===== config.mk =====
export PLATFORM = asap7
export DESIGN_NAME = direct_ro_sequencer
export DESIGN_NICKNAME = d
export VERILOG_FILES = /design/src/rtl/direct_ro_pkg.sv /design/src/rtl/ro_sync2.sv /design/src/rtl/direct_ro_sequencer.sv
export SDC_FILE = /design/constraint.sdc
export NUM_CORES = 1
export LEC_CHECK = 0
export BUFFER_PORTS_ARGS = -buffer_cell BUFx3_ASAP7_75t_R
export CORE_MARGIN = 1
export CORE_UTILIZATION = 50
export CORNER = TC
export CTS_CLUSTER_DIAMETER = 40
export DETAILED_ROUTE_END_ITERATION = 16
export GPL_ROUTABILITY_DRIVEN = 0
export PLACE_DENSITY = 0.72
export SLEW_MARGIN = 20
export SYNTH_ARGS = -nofsm -noshare
export SYNTH_HDL_FRONTEND = slang
export SYNTH_SLANG_ARGS = --single-unit

===== constraint.sdc =====
# times in ps, capacitances in fF
create_clock -name CLK -period 390 [get_ports CLK]
set_input_delay 39 -clock CLK [delete_from_list [all_inputs] [get_ports CLK]]
set_output_delay 39 -clock CLK [all_outputs]
set_load 5 [all_outputs]

===== src/rtl/direct_ro_pkg.sv =====
// Shared types and default timing constants for the direct-readout sequencer.
package direct_ro_pkg;

    localparam int unsigned SETUP_CYC_DEF = 4;
    localparam int unsigned READ_CYC_DEF  = 2;
    localparam int unsigned GAP_CYC_DEF   = 2;
    localparam int unsigned HOLD_CYC_DEF  = 3;
    localparam int unsigned MAX_READS_DEF = 1024;

    localparam int unsigned CNT_W = 16;
    localparam int unsigned CTR_W = 16;

    typedef enum logic [2:0] {
        IDLE,
        SETUP,
        READ_HI,
        READ_LO,
        HOLD
    } ro_state_e;

    // Down-counter load value for a phase of 'cyc' cycles (counter expires at zero).
    function automatic logic [CNT_W-1:0] phase_load(input int unsigned cyc);
        return (cyc == 0) ? '0 : CNT_W'(cyc - 1);
    endfunction

endpackage


===== src/rtl/ro_sync2.sv =====
// Two-flop synchronizer; BYPASS passes the input straight through.
module ro_sync2 #(
    parameter bit BYPASS = 1'b0
) (
    input  logic i_clk,
    input  logic i_rst,
    input  logic i_d,
    output logic o_q
);

    logic [1:0] r_sync;

    always_ff @(posedge i_clk) begin
        if (i_rst) begin
            r_sync <= '0;
        end else begin
            r_sync <= {r_sync[0], i_d};
        end
    end

    assign o_q = BYPASS ? i_d : r_sync[1];

endmodule


===== src/rtl/direct_ro_sequencer.sv =====
// Freeze/read strobe sequencer for direct pixel-chip readout.
// Define DIRECT_RO_TOKEN_SYNC_EN to pass TOKEN through a 2-flop synchronizer.
module direct_ro_sequencer
    import direct_ro_pkg::*;
#(
    parameter int unsigned SETUP_CYC = SETUP_CYC_DEF,
    parameter int unsigned READ_CYC  = READ_CYC_DEF,
    parameter int unsigned GAP_CYC   = GAP_CYC_DEF,
    parameter int unsigned HOLD_CYC  = HOLD_CYC_DEF,
    parameter int unsigned MAX_READS = MAX_READS_DEF
) (
    input  logic             CLK,
    input  logic             RST,
    input  logic             ENABLE,
    input  logic             TOKEN,
    input  logic             FIFO_FULL,
    input  logic             CLR_ERR,
    output logic             FREEZE,
    output logic             READ,
    output logic             HIT_STROBE,
    output logic             BUSY,
    output logic [CTR_W-1:0] READ_COUNT,
    output logic [CTR_W-1:0] FRAME_COUNT,
    output logic             ABORT_ERR
);

`ifdef DIRECT_RO_TOKEN_SYNC_EN
    localparam bit TOK_BYPASS = 1'b0;
`else
    localparam bit TOK_BYPASS = 1'b1;
`endif

    localparam logic [CTR_W-1:0] MAX_RD = CTR_W'(MAX_READS);

    ro_state_e        r_state, w_state_nxt;
    logic [CNT_W-1:0] r_cnt, w_cnt_nxt;
    logic             r_freeze, w_freeze_nxt;
    logic             r_read, w_read_nxt;
    logic             r_hit, w_hit_nxt;
    logic             r_busy, w_busy_nxt;
    logic [CTR_W-1:0] r_read_count, w_read_count_nxt;
    logic [CTR_W-1:0] r_frame_count, w_frame_count_nxt;
    logic             r_abort_err, w_abort_nxt;
    logic             w_tok_s;
    logic             w_cnt_zero;

    ro_sync2 #(
        .BYPASS (TOK_BYPASS)
    ) u_tok_sync (
        .i_clk (CLK),
        .i_rst (RST),
        .i_d   (TOKEN),
        .o_q   (w_tok_s)
    );

    assign w_cnt_zero = (r_cnt == '0);

    // Next-state and next-output logic; a single down-counter times every phase.
    always_comb begin
        w_state_nxt       = r_state;
        w_cnt_nxt         = r_cnt;
        w_freeze_nxt      = r_freeze;
        w_read_nxt        = 1'b0;
        w_hit_nxt         = 1'b0;
        w_read_count_nxt  = r_read_count;
        w_frame_count_nxt = r_frame_count;
        w_abort_nxt       = r_abort_err & ~CLR_ERR;

        case (r_state)
            IDLE: begin
                w_freeze_nxt = 1'b0;
                if (ENABLE && w_tok_s) begin
                    w_state_nxt      = SETUP;
                    w_cnt_nxt        = phase_load(SETUP_CYC);
                    w_freeze_nxt     = 1'b1;
                    w_read_count_nxt = '0;
                end
            end
            SETUP: begin
                if (w_cnt_zero) begin
                    w_state_nxt      = READ_HI;
                    w_cnt_nxt        = phase_load(READ_CYC);
                    w_read_nxt       = 1'b1;
                    w_read_count_nxt = r_read_count + CTR_W'(1);
                end
            end
            READ_HI: begin
                // Pulse always runs to full width regardless of TOKEN/ENABLE.
                if (w_cnt_zero) begin
                    w_state_nxt = READ_LO;
                    w_cnt_nxt   = phase_load(GAP_CYC);
                    w_hit_nxt   = 1'b1;
                end else begin
                    w_cnt_nxt  = r_cnt - CNT_W'(1);
                    w_read_nxt = 1'b1;
                end
            end
            READ_LO: begin
                if (w_cnt_zero) begin
                    if (!w_tok_s || !ENABLE || (r_read_count == MAX_RD)) begin
                        w_state_nxt = HOLD;
                        w_cnt_nxt   = phase_load(HOLD_CYC);
                        if (r_read_count == MAX_RD) begin
                            w_abort_nxt = 1'b1;
                        end
                    end else if (!FIFO_FULL) begin
                        w_state_nxt      = READ_HI;
                        w_cnt_nxt        = phase_load(READ_CYC);
                        w_read_nxt       = 1'b1;
                        w_read_count_nxt = r_read_count + CTR_W'(1);
                    end
                end else begin
                    w_cnt_nxt = r_cnt - CNT_W'(1);
                end
            end
            HOLD: begin
                if (w_cnt_zero) begin
                    w_state_nxt       = IDLE;
                    w_freeze_nxt      = 1'b0;
                    w_frame_count_nxt = r_frame_count + CTR_W'(1);
                end else begin
                    w_cnt_nxt = r_cnt - CNT_W'(1);
                end
            end
            default: begin
                w_state_nxt  = IDLE;
                w_freeze_nxt = 1'b0;
            end
        endcase

        if (r_state == SETUP && !w_cnt_zero) begin
            w_cnt_nxt = r_cnt - CNT_W'(1);
        end

        w_busy_nxt = (w_state_nxt != IDLE);
    end

    always_ff @(posedge CLK) begin
        if (RST) begin
            r_state       <= IDLE;
            r_cnt         <= '0;
            r_freeze      <= 1'b0;
            r_read        <= 1'b0;
            r_hit         <= 1'b0;
            r_busy        <= 1'b0;
            r_read_count  <= '0;
            r_frame_count <= '0;
            r_abort_err   <= 1'b0;
        end else begin
            r_state       <= w_state_nxt;
            r_cnt         <= w_cnt_nxt;
            r_freeze      <= w_freeze_nxt;
            r_read        <= w_read_nxt;
            r_hit         <= w_hit_nxt;
            r_busy        <= w_busy_nxt;
            r_read_count  <= w_read_count_nxt;
            r_frame_count <= w_frame_count_nxt;
            r_abort_err   <= w_abort_nxt;
        end
    end

    assign FREEZE      = r_freeze;
    assign READ        = r_read;
    assign HIT_STROBE  = r_hit;
    assign BUSY        = r_busy;
    assign READ_COUNT  = r_read_count;
    assign FRAME_COUNT = r_frame_count;
    assign ABORT_ERR   = r_abort_err;

endmodule

==> out/results.ini, run 1 <==
[run_status]
run_status=complete, no violations

[die]
design.die.area_um2=135.9
floorplan.io_pins=43
initial_core_util_pct=51.33
die_y_um=11.66
die_w_um=11.66
coreArea_um2=90.83
floorplan.rows=35

[final_layout]
post_route_cells_drive_above_1_share_pct=33.01
finish.net_count=417
antenna-diode-count=0
final_area_um2=52.14
utilization_pct=57.40
area_growth_syn_to_layout_pct=11.82

[critical_path]
critical_path.endpoint_type=flip-flop
worstSetupStartpointType=flip-flop
crit_arrival_ps=424
regToRegEndpoint=r_cnt[1]$_SDFFE_PP0P_
criticalPathCategory=flip-flop to flip-flop
worstPathMaxFanout=12
timing.critical_path.required_ps=441
r2r_setup_slack_ps=17
r2r-start=r_cnt[2]$_SDFFE_PP0P_
timing.reg2reg.worst_path_depth=6

[synthesis]
synth_xor_area_share_pct=3.784
syn_inst=372
largest_family_of_logic_cells_by_synthesized_area=simple AND/OR/NAND/NOR gates
compound_gate_fraction_of_synth_area_pct=22.23
ys_warn_count=1
synth_fa_ha_area_share_pct=0
syn_area_per_cell_um2=0.1253
ys_top_cells_by_area=DFFHQNx1_ASAP7_75t_R (35%), AND3x1_ASAP7_75t_R (5.6%), INVx1_ASAP7_75t_R (5.1%), OA211x2_ASAP7_75t_R (4.8%), AO21x1_ASAP7_75t_R (3.9%)
synth_area_leader_cell=DFFHQNx1_ASAP7_75t_R
synth-simple-area-share_pct=30.14
asyncSetResetFlopFracSynth_pct=0
synth.net_count=378
ys_ff_latch=56
synth_top_area_share_pct=35.02
sequential_share_of_the_synthesized_area_pct=35.02
netlist-cell-type-count=35
ys.flop_type=DFFHQNx1_ASAP7_75t_R
post_synth_instance_area_um2=46.63

[timing]
timing.clock.skew_ps=7.972
slew-limit-headroom_pct=71.46
hold_viol_final=0
unrepaired_setup_endpoints_after_global_routing=no
post-route-min-period_ps=373.3
setup_viol=0
final_max_slew_violation_count=0
final_min_period_over_clock_period_pct=95.71
tns_ps=0
max_freq_mhz=2679
final_critical_path_setup_slack_ps=16.74
max_slew.worst_pin.slew_ps=91.31

[hold_path]
worst_hold_path.num_cells=3
worstHoldStart=RST
hold_path_class=input pin to flip-flop
timing.hold.worst_endpoint=READ_COUNT[1]$_SDFFE_PP0P_

[global_routing]
global_route.peak_usage_layer=M2
gr-usage-m4_pct=2.128
number_of_global_route_vias_before_repair=3179
grt.m2_usage_pct=16.86
grt_max_degree=26
grt_use_total_pct=7.664
grt_pass1_wl_mm=1.405
grtUsagem3_pct=16.04
grt_overflow=0

[clock_tree]
cts_htree_levels=2
clkSinkCount=56
post-cts-setup-buffers=0
clock_tree.buffer_depth=2
cts-root-buf=BUFx2_ASAP7_75t_R
cts_tree=done
clock_pin_slew_of_the_registers_on_the_worst_case_setup_and_hold_paths_ps=53
clkLatencyLatePin_ps=61
cts_inserted_buffers=5

[power_and_ir_drop]
cellInternalPower_mw=0.4926
p_leak_nw=50.74
portion_of_total_power_attributed_to_combinational_logic_pct=56.4
report.power.total_mw=0.8414
vdd_ir_drop_max_mv=6.054
seqPwrFrac_pct=31.7
p_sw_share_pct=41.45
power_density_nw_per_um2=16140
pwr-share-clk_pct=11.8
power.net_switching_mw=0.3488

[placement]
port_buffers=42
placement.cell_area_um2=51.00
preCtsSetupSlack_ps=23.29
dpl.hpwl_um=649.8

[route]
detailedRoute.firstIterationViolations=74
viasPerCell=7.077
drc=0
route.detailed.wl_per_inst_um=1.774
finalWirelength_um=855
route.antenna.remaining_nets=0
vias_after_detailed_routing=3411
firstDrtPassIters=4

[run]
maxCapViolCount=0

[power by group through the flow]
| stage | logic [mW] | clock network [mW] | registers (mW) |
|---|---|---|---|
| after floorplan | 0.472 | 0 | 0.265 |
| after global placement | 0.468 | 0 | 0.275 |
| after detailed placement | 0.470 | 0 | 0.276 |
| after CTS | 0.474 | 0.102 | 0.267 |
| after global routing | 0.494 | 0.105 | 0.270 |
| final | 0.475 | 0.0995 | 0.267 |
[metal layers]
layer  vias up  routed length [µm]
M7           -                   0
M6           0                   0
M5           0                  28
M4          36                  71
M3         166                 419
M2        1814                 336
M1        1395                   -
[state kept, by name (all words and copies together), names as in the netlist]
signal,cells
BUSY,1
FREEZE,1
r_state,3
ABORT_ERR,1
r_cnt,16
READ,1
HIT_STROBE,1
READ_COUNT,16
FRAME_COUNT,16
[worst max-delay path, stage by stage, from the launching register on]
cell	delay, ps
DFFHQNx1_ASAP7_75t_R	81
AND4x2_ASAP7_75t_R	54
AND4x2_ASAP7_75t_R	62
NAND2x1_ASAP7_75t_R	31
OA211x2_ASAP7_75t_R	68
OA211x2_ASAP7_75t_R	49
AOI211x1_ASAP7_75t_R	16
[cell type report]
cell class / count / area [µm²]
tap: 70 / 2.041
fill: 499 / 38.70
timing repair buffer: 48 / 4.228
sequential: 56 / 16.33
inverter: 54 / 2.362
clock buffer: 8 / 0.9914
multi-input combinational: 246 / 26.19
[timing repair]
item / 4_1_cts / 5_1_grt
hold endpoints to repair: 7 / 0
hold buffers: 2 / 0
resized for setup: 0 / 0
[worst max-delay path by stage]
stage                                      from                     endpoint  slack, ps  cells past startpoint
final                     r_cnt[2]$_SDFFE_PP0P_        r_cnt[1]$_SDFFE_PP0P_         17                      6
after global routing      r_cnt[2]$_SDFFE_PP0P_        r_cnt[1]$_SDFFE_PP0P_          6                      6
after detailed placement  r_cnt[2]$_SDFFE_PP0P_        r_cnt[1]$_SDFFE_PP0P_         23                      6
after floorplan           r_cnt[2]$_SDFFE_PP0P_  READ_COUNT[11]$_SDFFE_PP0P_         69                      9
after global placement    r_cnt[2]$_SDFFE_PP0P_        r_cnt[1]$_SDFFE_PP0P_         30                      6
after CTS                 r_cnt[2]$_SDFFE_PP0P_        r_cnt[1]$_SDFFE_PP0P_         18                      6
[cells in the mapped netlist, types with 2 or more instances]
cell and count:
AND4x1_ASAP7_75t_R 9, BUFx3_ASAP7_75t_R 2, OA31x2_ASAP7_75t_R 3, AND3x1_ASAP7_75t_R 30, AND2x2_ASAP7_75t_R 18, DFFHQNx1_ASAP7_75t_R 56, OR3x1_ASAP7_75t_R 17, OR4x1_ASAP7_75t_R 14
AO221x1_ASAP7_75t_R 2, AND5x1_ASAP7_75t_R 11, NOR2x1_ASAP7_75t_R 12, NAND3x1_ASAP7_75t_R 3, AND3x2_ASAP7_75t_R 2, XNOR2x2_ASAP7_75t_R 10, AND4x2_ASAP7_75t_R 4, BUFx6f_ASAP7_75t_R 5
AOI211x1_ASAP7_75t_R 3, AO21x1_ASAP7_75t_R 21, OAI21x1_ASAP7_75t_R 15, OA211x2_ASAP7_75t_R 19, INVx1_ASAP7_75t_R 54, OR2x2_ASAP7_75t_R 7, NAND2x1_ASAP7_75t_R 15, OR5x1_ASAP7_75t_R 3
BUFx2_ASAP7_75t_R 8, OA21x2_ASAP7_75t_R 12, AOI21x1_ASAP7_75t_R 9
[per-stage QoR]
step,hold slack (ps),cells
after floorplan,56.00,372
after global placement,62.26,472
after detailed placement,62.09,472
after CTS,6.542,482
after global routing,6.586,482
final,7.354,482
[cells in the final DEF, fill, tap and decap left out, types with 14 or more instances in the layout]
cell type / n
AND3x1_ASAP7_75t_R: 30
BUFx3_ASAP7_75t_R: 45
OA211x2_ASAP7_75t_R: 19
AO21x1_ASAP7_75t_R: 21
NAND2x1_ASAP7_75t_R: 15
DFFHQNx1_ASAP7_75t_R: 56
AND2x2_ASAP7_75t_R: 18
INVx1_ASAP7_75t_R: 54
OR4x1_ASAP7_75t_R: 14
OAI21x1_ASAP7_75t_R: 15
OR3x1_ASAP7_75t_R: 17
[logic make-up (layout without fill, tap and decap cells)]
| group | after synthesis | in the layout |
|---|---|---|
| AOI/OAI and AO/OA | 88 | 88 |
| xor gates and xnor gates | 11 | 11 |
| buffers and inverters | 70 | 110 |
| DFF | 56 | 56 |
| and+or+nand+nor | 147 | 147 |
(Power assumes the default switching activity.)
==> run 2: changes to the inputs <==
--- a/config.mk
+++ b/config.mk
@@ -8,2 +8,3 @@
 export BUFFER_PORTS_ARGS = -buffer_cell BUFx3_ASAP7_75t_R
+export CAP_MARGIN = 20
 export CORE_MARGIN = 1
==> constraint.sdc (replaced) <==
# times in ps, capacitances in fF
create_clock -name CLK -period 390 [get_ports CLK]
set_input_delay 19.5 -clock CLK [delete_from_list [all_inputs] [get_ports CLK]]
set_output_delay 19.5 -clock CLK [all_outputs]
set_load 5 [all_outputs]
==> run 2 against run 1 <==
Against the previous run:
- power up 1.1%
- cell area up 0.28%
- non-clock buffer count is 1 higher
- maximum frequency is 0.19% lower
- first-iteration DRC count down 11%
- wire length up 0.23%
- critical path type unchanged
- highest routed layer unchanged
==> out/results.ini, run 2 (same netlist as run 1, synthesis figures left out) <==
[run_status]
run_status=complete, no violations

[die]
floorplan.io_pins=43  ; unchanged
design.die.area_um2=135.9  ; unchanged
initial_core_util_pct=51.33  ; unchanged
coreArea_um2=90.83  ; unchanged
floorplan.rows=35  ; unchanged
die_w_um=11.66  ; unchanged
die_y_um=11.66  ; unchanged

[timing]
slew-limit-headroom_pct=45.44  ; -26 points
post-route-min-period_ps=374.0  ; +0.7291 ps
unrepaired_setup_endpoints_after_global_routing=no
setup_viol=0  ; unchanged
hold_viol_final=0  ; unchanged
max_freq_mhz=2674  ; -0.19%
timing.clock.skew_ps=6.408  ; -1.563 ps
tns_ps=0  ; unchanged
max_slew.worst_pin.slew_ps=174.6  ; +83.29 ps
final_min_period_over_clock_period_pct=95.89  ; +0.19 points
final_max_slew_violation_count=0  ; unchanged

[route]
firstDrtPassIters=4  ; unchanged
wl_m4_um=71  ; unchanged
vias_after_detailed_routing=3453  ; +1.2%
dr_wl_m3_um=423  ; +0.95%
routedLengthm2_um=339  ; +0.89%
route.antenna.remaining_nets=0  ; unchanged
drc=0  ; unchanged
viasPerCell=7.149  ; +1.0%
finalWirelength_um=857  ; +0.23%
route.detailed.wl_per_inst_um=1.774  ; about the same
detailedRoute.firstIterationViolations=66  ; -11%

[final_layout]
finish.net_count=418  ; +0.24%
final_common_cell=DFFHQNx1_ASAP7_75t_R
antenna-diode-count=0  ; unchanged
commonest_non_fill_non_tap_cells_in_the_layout=DFFHQNx1_ASAP7_75t_R (56), INVx1_ASAP7_75t_R (54), BUFx3_ASAP7_75t_R (44)
area_growth_syn_to_layout_pct=12.13
post_route_cells_drive_above_1_share_pct=33.17  ; +0.16 points
stdcell_count=483  ; +0.21%
utilization_pct=57.56  ; +0.16 points

[run]
maxCapViolCount=0  ; unchanged

[global_routing]
grt_max_degree=27  ; +3.8%
number_of_global_route_vias_before_repair=3201  ; +0.69%
grt_overflow=0  ; unchanged
grt_use_total_pct=7.633  ; -0.030 points
grt_pass1_wl_mm=1.408  ; +0.21%

[critical_path]
criticalPathCategory=flip-flop to flip-flop
worstPathMaxFanout=12  ; unchanged
crit_arrival_ps=424  ; about the same
worstSetupStartpointType=flip-flop
critical_path.endpoint_type=flip-flop
timing.critical_path.required_ps=440  ; about the same

[clock_tree]
post-cts-setup-buffers=0  ; unchanged
cts_tree=done
cts-root-buf=BUFx2_ASAP7_75t_R
cts_inserted_buffers=5  ; unchanged
clkLatencyLatePin_ps=61  ; about the same
cts_resized=0  ; unchanged
clkSinkCount=56  ; unchanged
clock_pin_slew_of_the_registers_on_the_worst_case_setup_and_hold_paths_ps=53  ; about the same
clock_tree.buffer_depth=2  ; unchanged
cts_htree_levels=2  ; unchanged

[placement]
dp_cell_count=471  ; -0.21%
dpl.hpwl_um=640.2  ; -1.5%
port_buffers=42  ; unchanged

[hold_path]
hold_path_class=input pin to flip-flop

[power_and_ir_drop]
vdd_ir_drop_max_mv=5.996  ; -0.95%
p_leak_nw=50.95  ; +0.42%
power_density_nw_per_um2=16260  ; +0.78%

==> run 2: changes by cell type in the layout (fill, tap and decap cells not counted), sizes merged <==
cell,previous run,this run
INV,54,55
==> run 2: critical path: stages (launching register included) <==
cell	delay, ps
DFFHQNx1_ASAP7_75t_R	80
AND4x2_ASAP7_75t_R	53
AND4x2_ASAP7_75t_R	62
NAND2x1_ASAP7_75t_R	32
OA211x2_ASAP7_75t_R	69
OA211x2_ASAP7_75t_R	49
AOI211x1_ASAP7_75t_R	15
==> run 2: layout make-up <==
cell class | count | area [µm²]
clock buffers | 7 | 1.006
multi-input cells | 246 | 26.19
inverters | 54 | 2.362
repair buffers | 49 | 4.287
flip-flops and latches | 56 | 16.33
fillers | 499 | 38.55
clock inverters | 1 | 0.07290
well taps | 70 | 2.041
==> run 2: worst paths after layout <==
kind,from,endpoint,slack [ps],cells after the start
worst max-delay path,r_cnt[2]$_SDFFE_PP0P_,r_cnt[1]$_SDFFE_PP0P_,16,6
worst min-delay path,ENABLE,r_state[2]$_SDFF_PP0_,7,5
worst max register to register,r_cnt[2]$_SDFFE_PP0P_,r_cnt[1]$_SDFFE_PP0P_,16,6
worst min register to register,READ_COUNT[14]$_SDFFE_PP0P_,READ_COUNT[14]$_SDFFE_PP0P_,61,1
==> run 2: timing repair <==
| action | in CTS | in global routing |
|---|---|---|
| hold endpoints to repair | 7 | 0 |
| setup endpoints to repair | 0 | 0 |
| hold buffers | 4 | 0 |
==> run 2: layer usage <==
layer	part of all wire (%)	vias up	track usage [%]
M7	0	-	0
M6	0	0	0
M5	2.6	0	1.561
M4	8.3	32	2.128
M3	49	197	16.29
M2	40	1827	16.86
M1	-	1397	-
==> run 2: where the power goes <==
| part | leakage [nW] | internal (mW) | switching [mW] |
|---|---|---|---|
| Clock | 1.44 | 0.0504 | 0.0556 |
| Combinational | 37.2 | 0.219 | 0.258 |
| Sequential | 12.3 | 0.228 | 0.0393 |
==> run 2: per-stage QoR <==
stage                     setup WS (ps)  area [µm²]  hold WS (ps)  power [mW]
after global placement            29.56       50.91         44.31      0.7442
after floorplan                   69.46       46.63         36.50      0.7367
final                             16.01       52.28         7.155      0.8503
after detailed placement          25.21       50.91         44.18      0.7463
after global routing              9.272       52.28         5.061      0.8743
after CTS                         19.96       52.28         5.692      0.8473
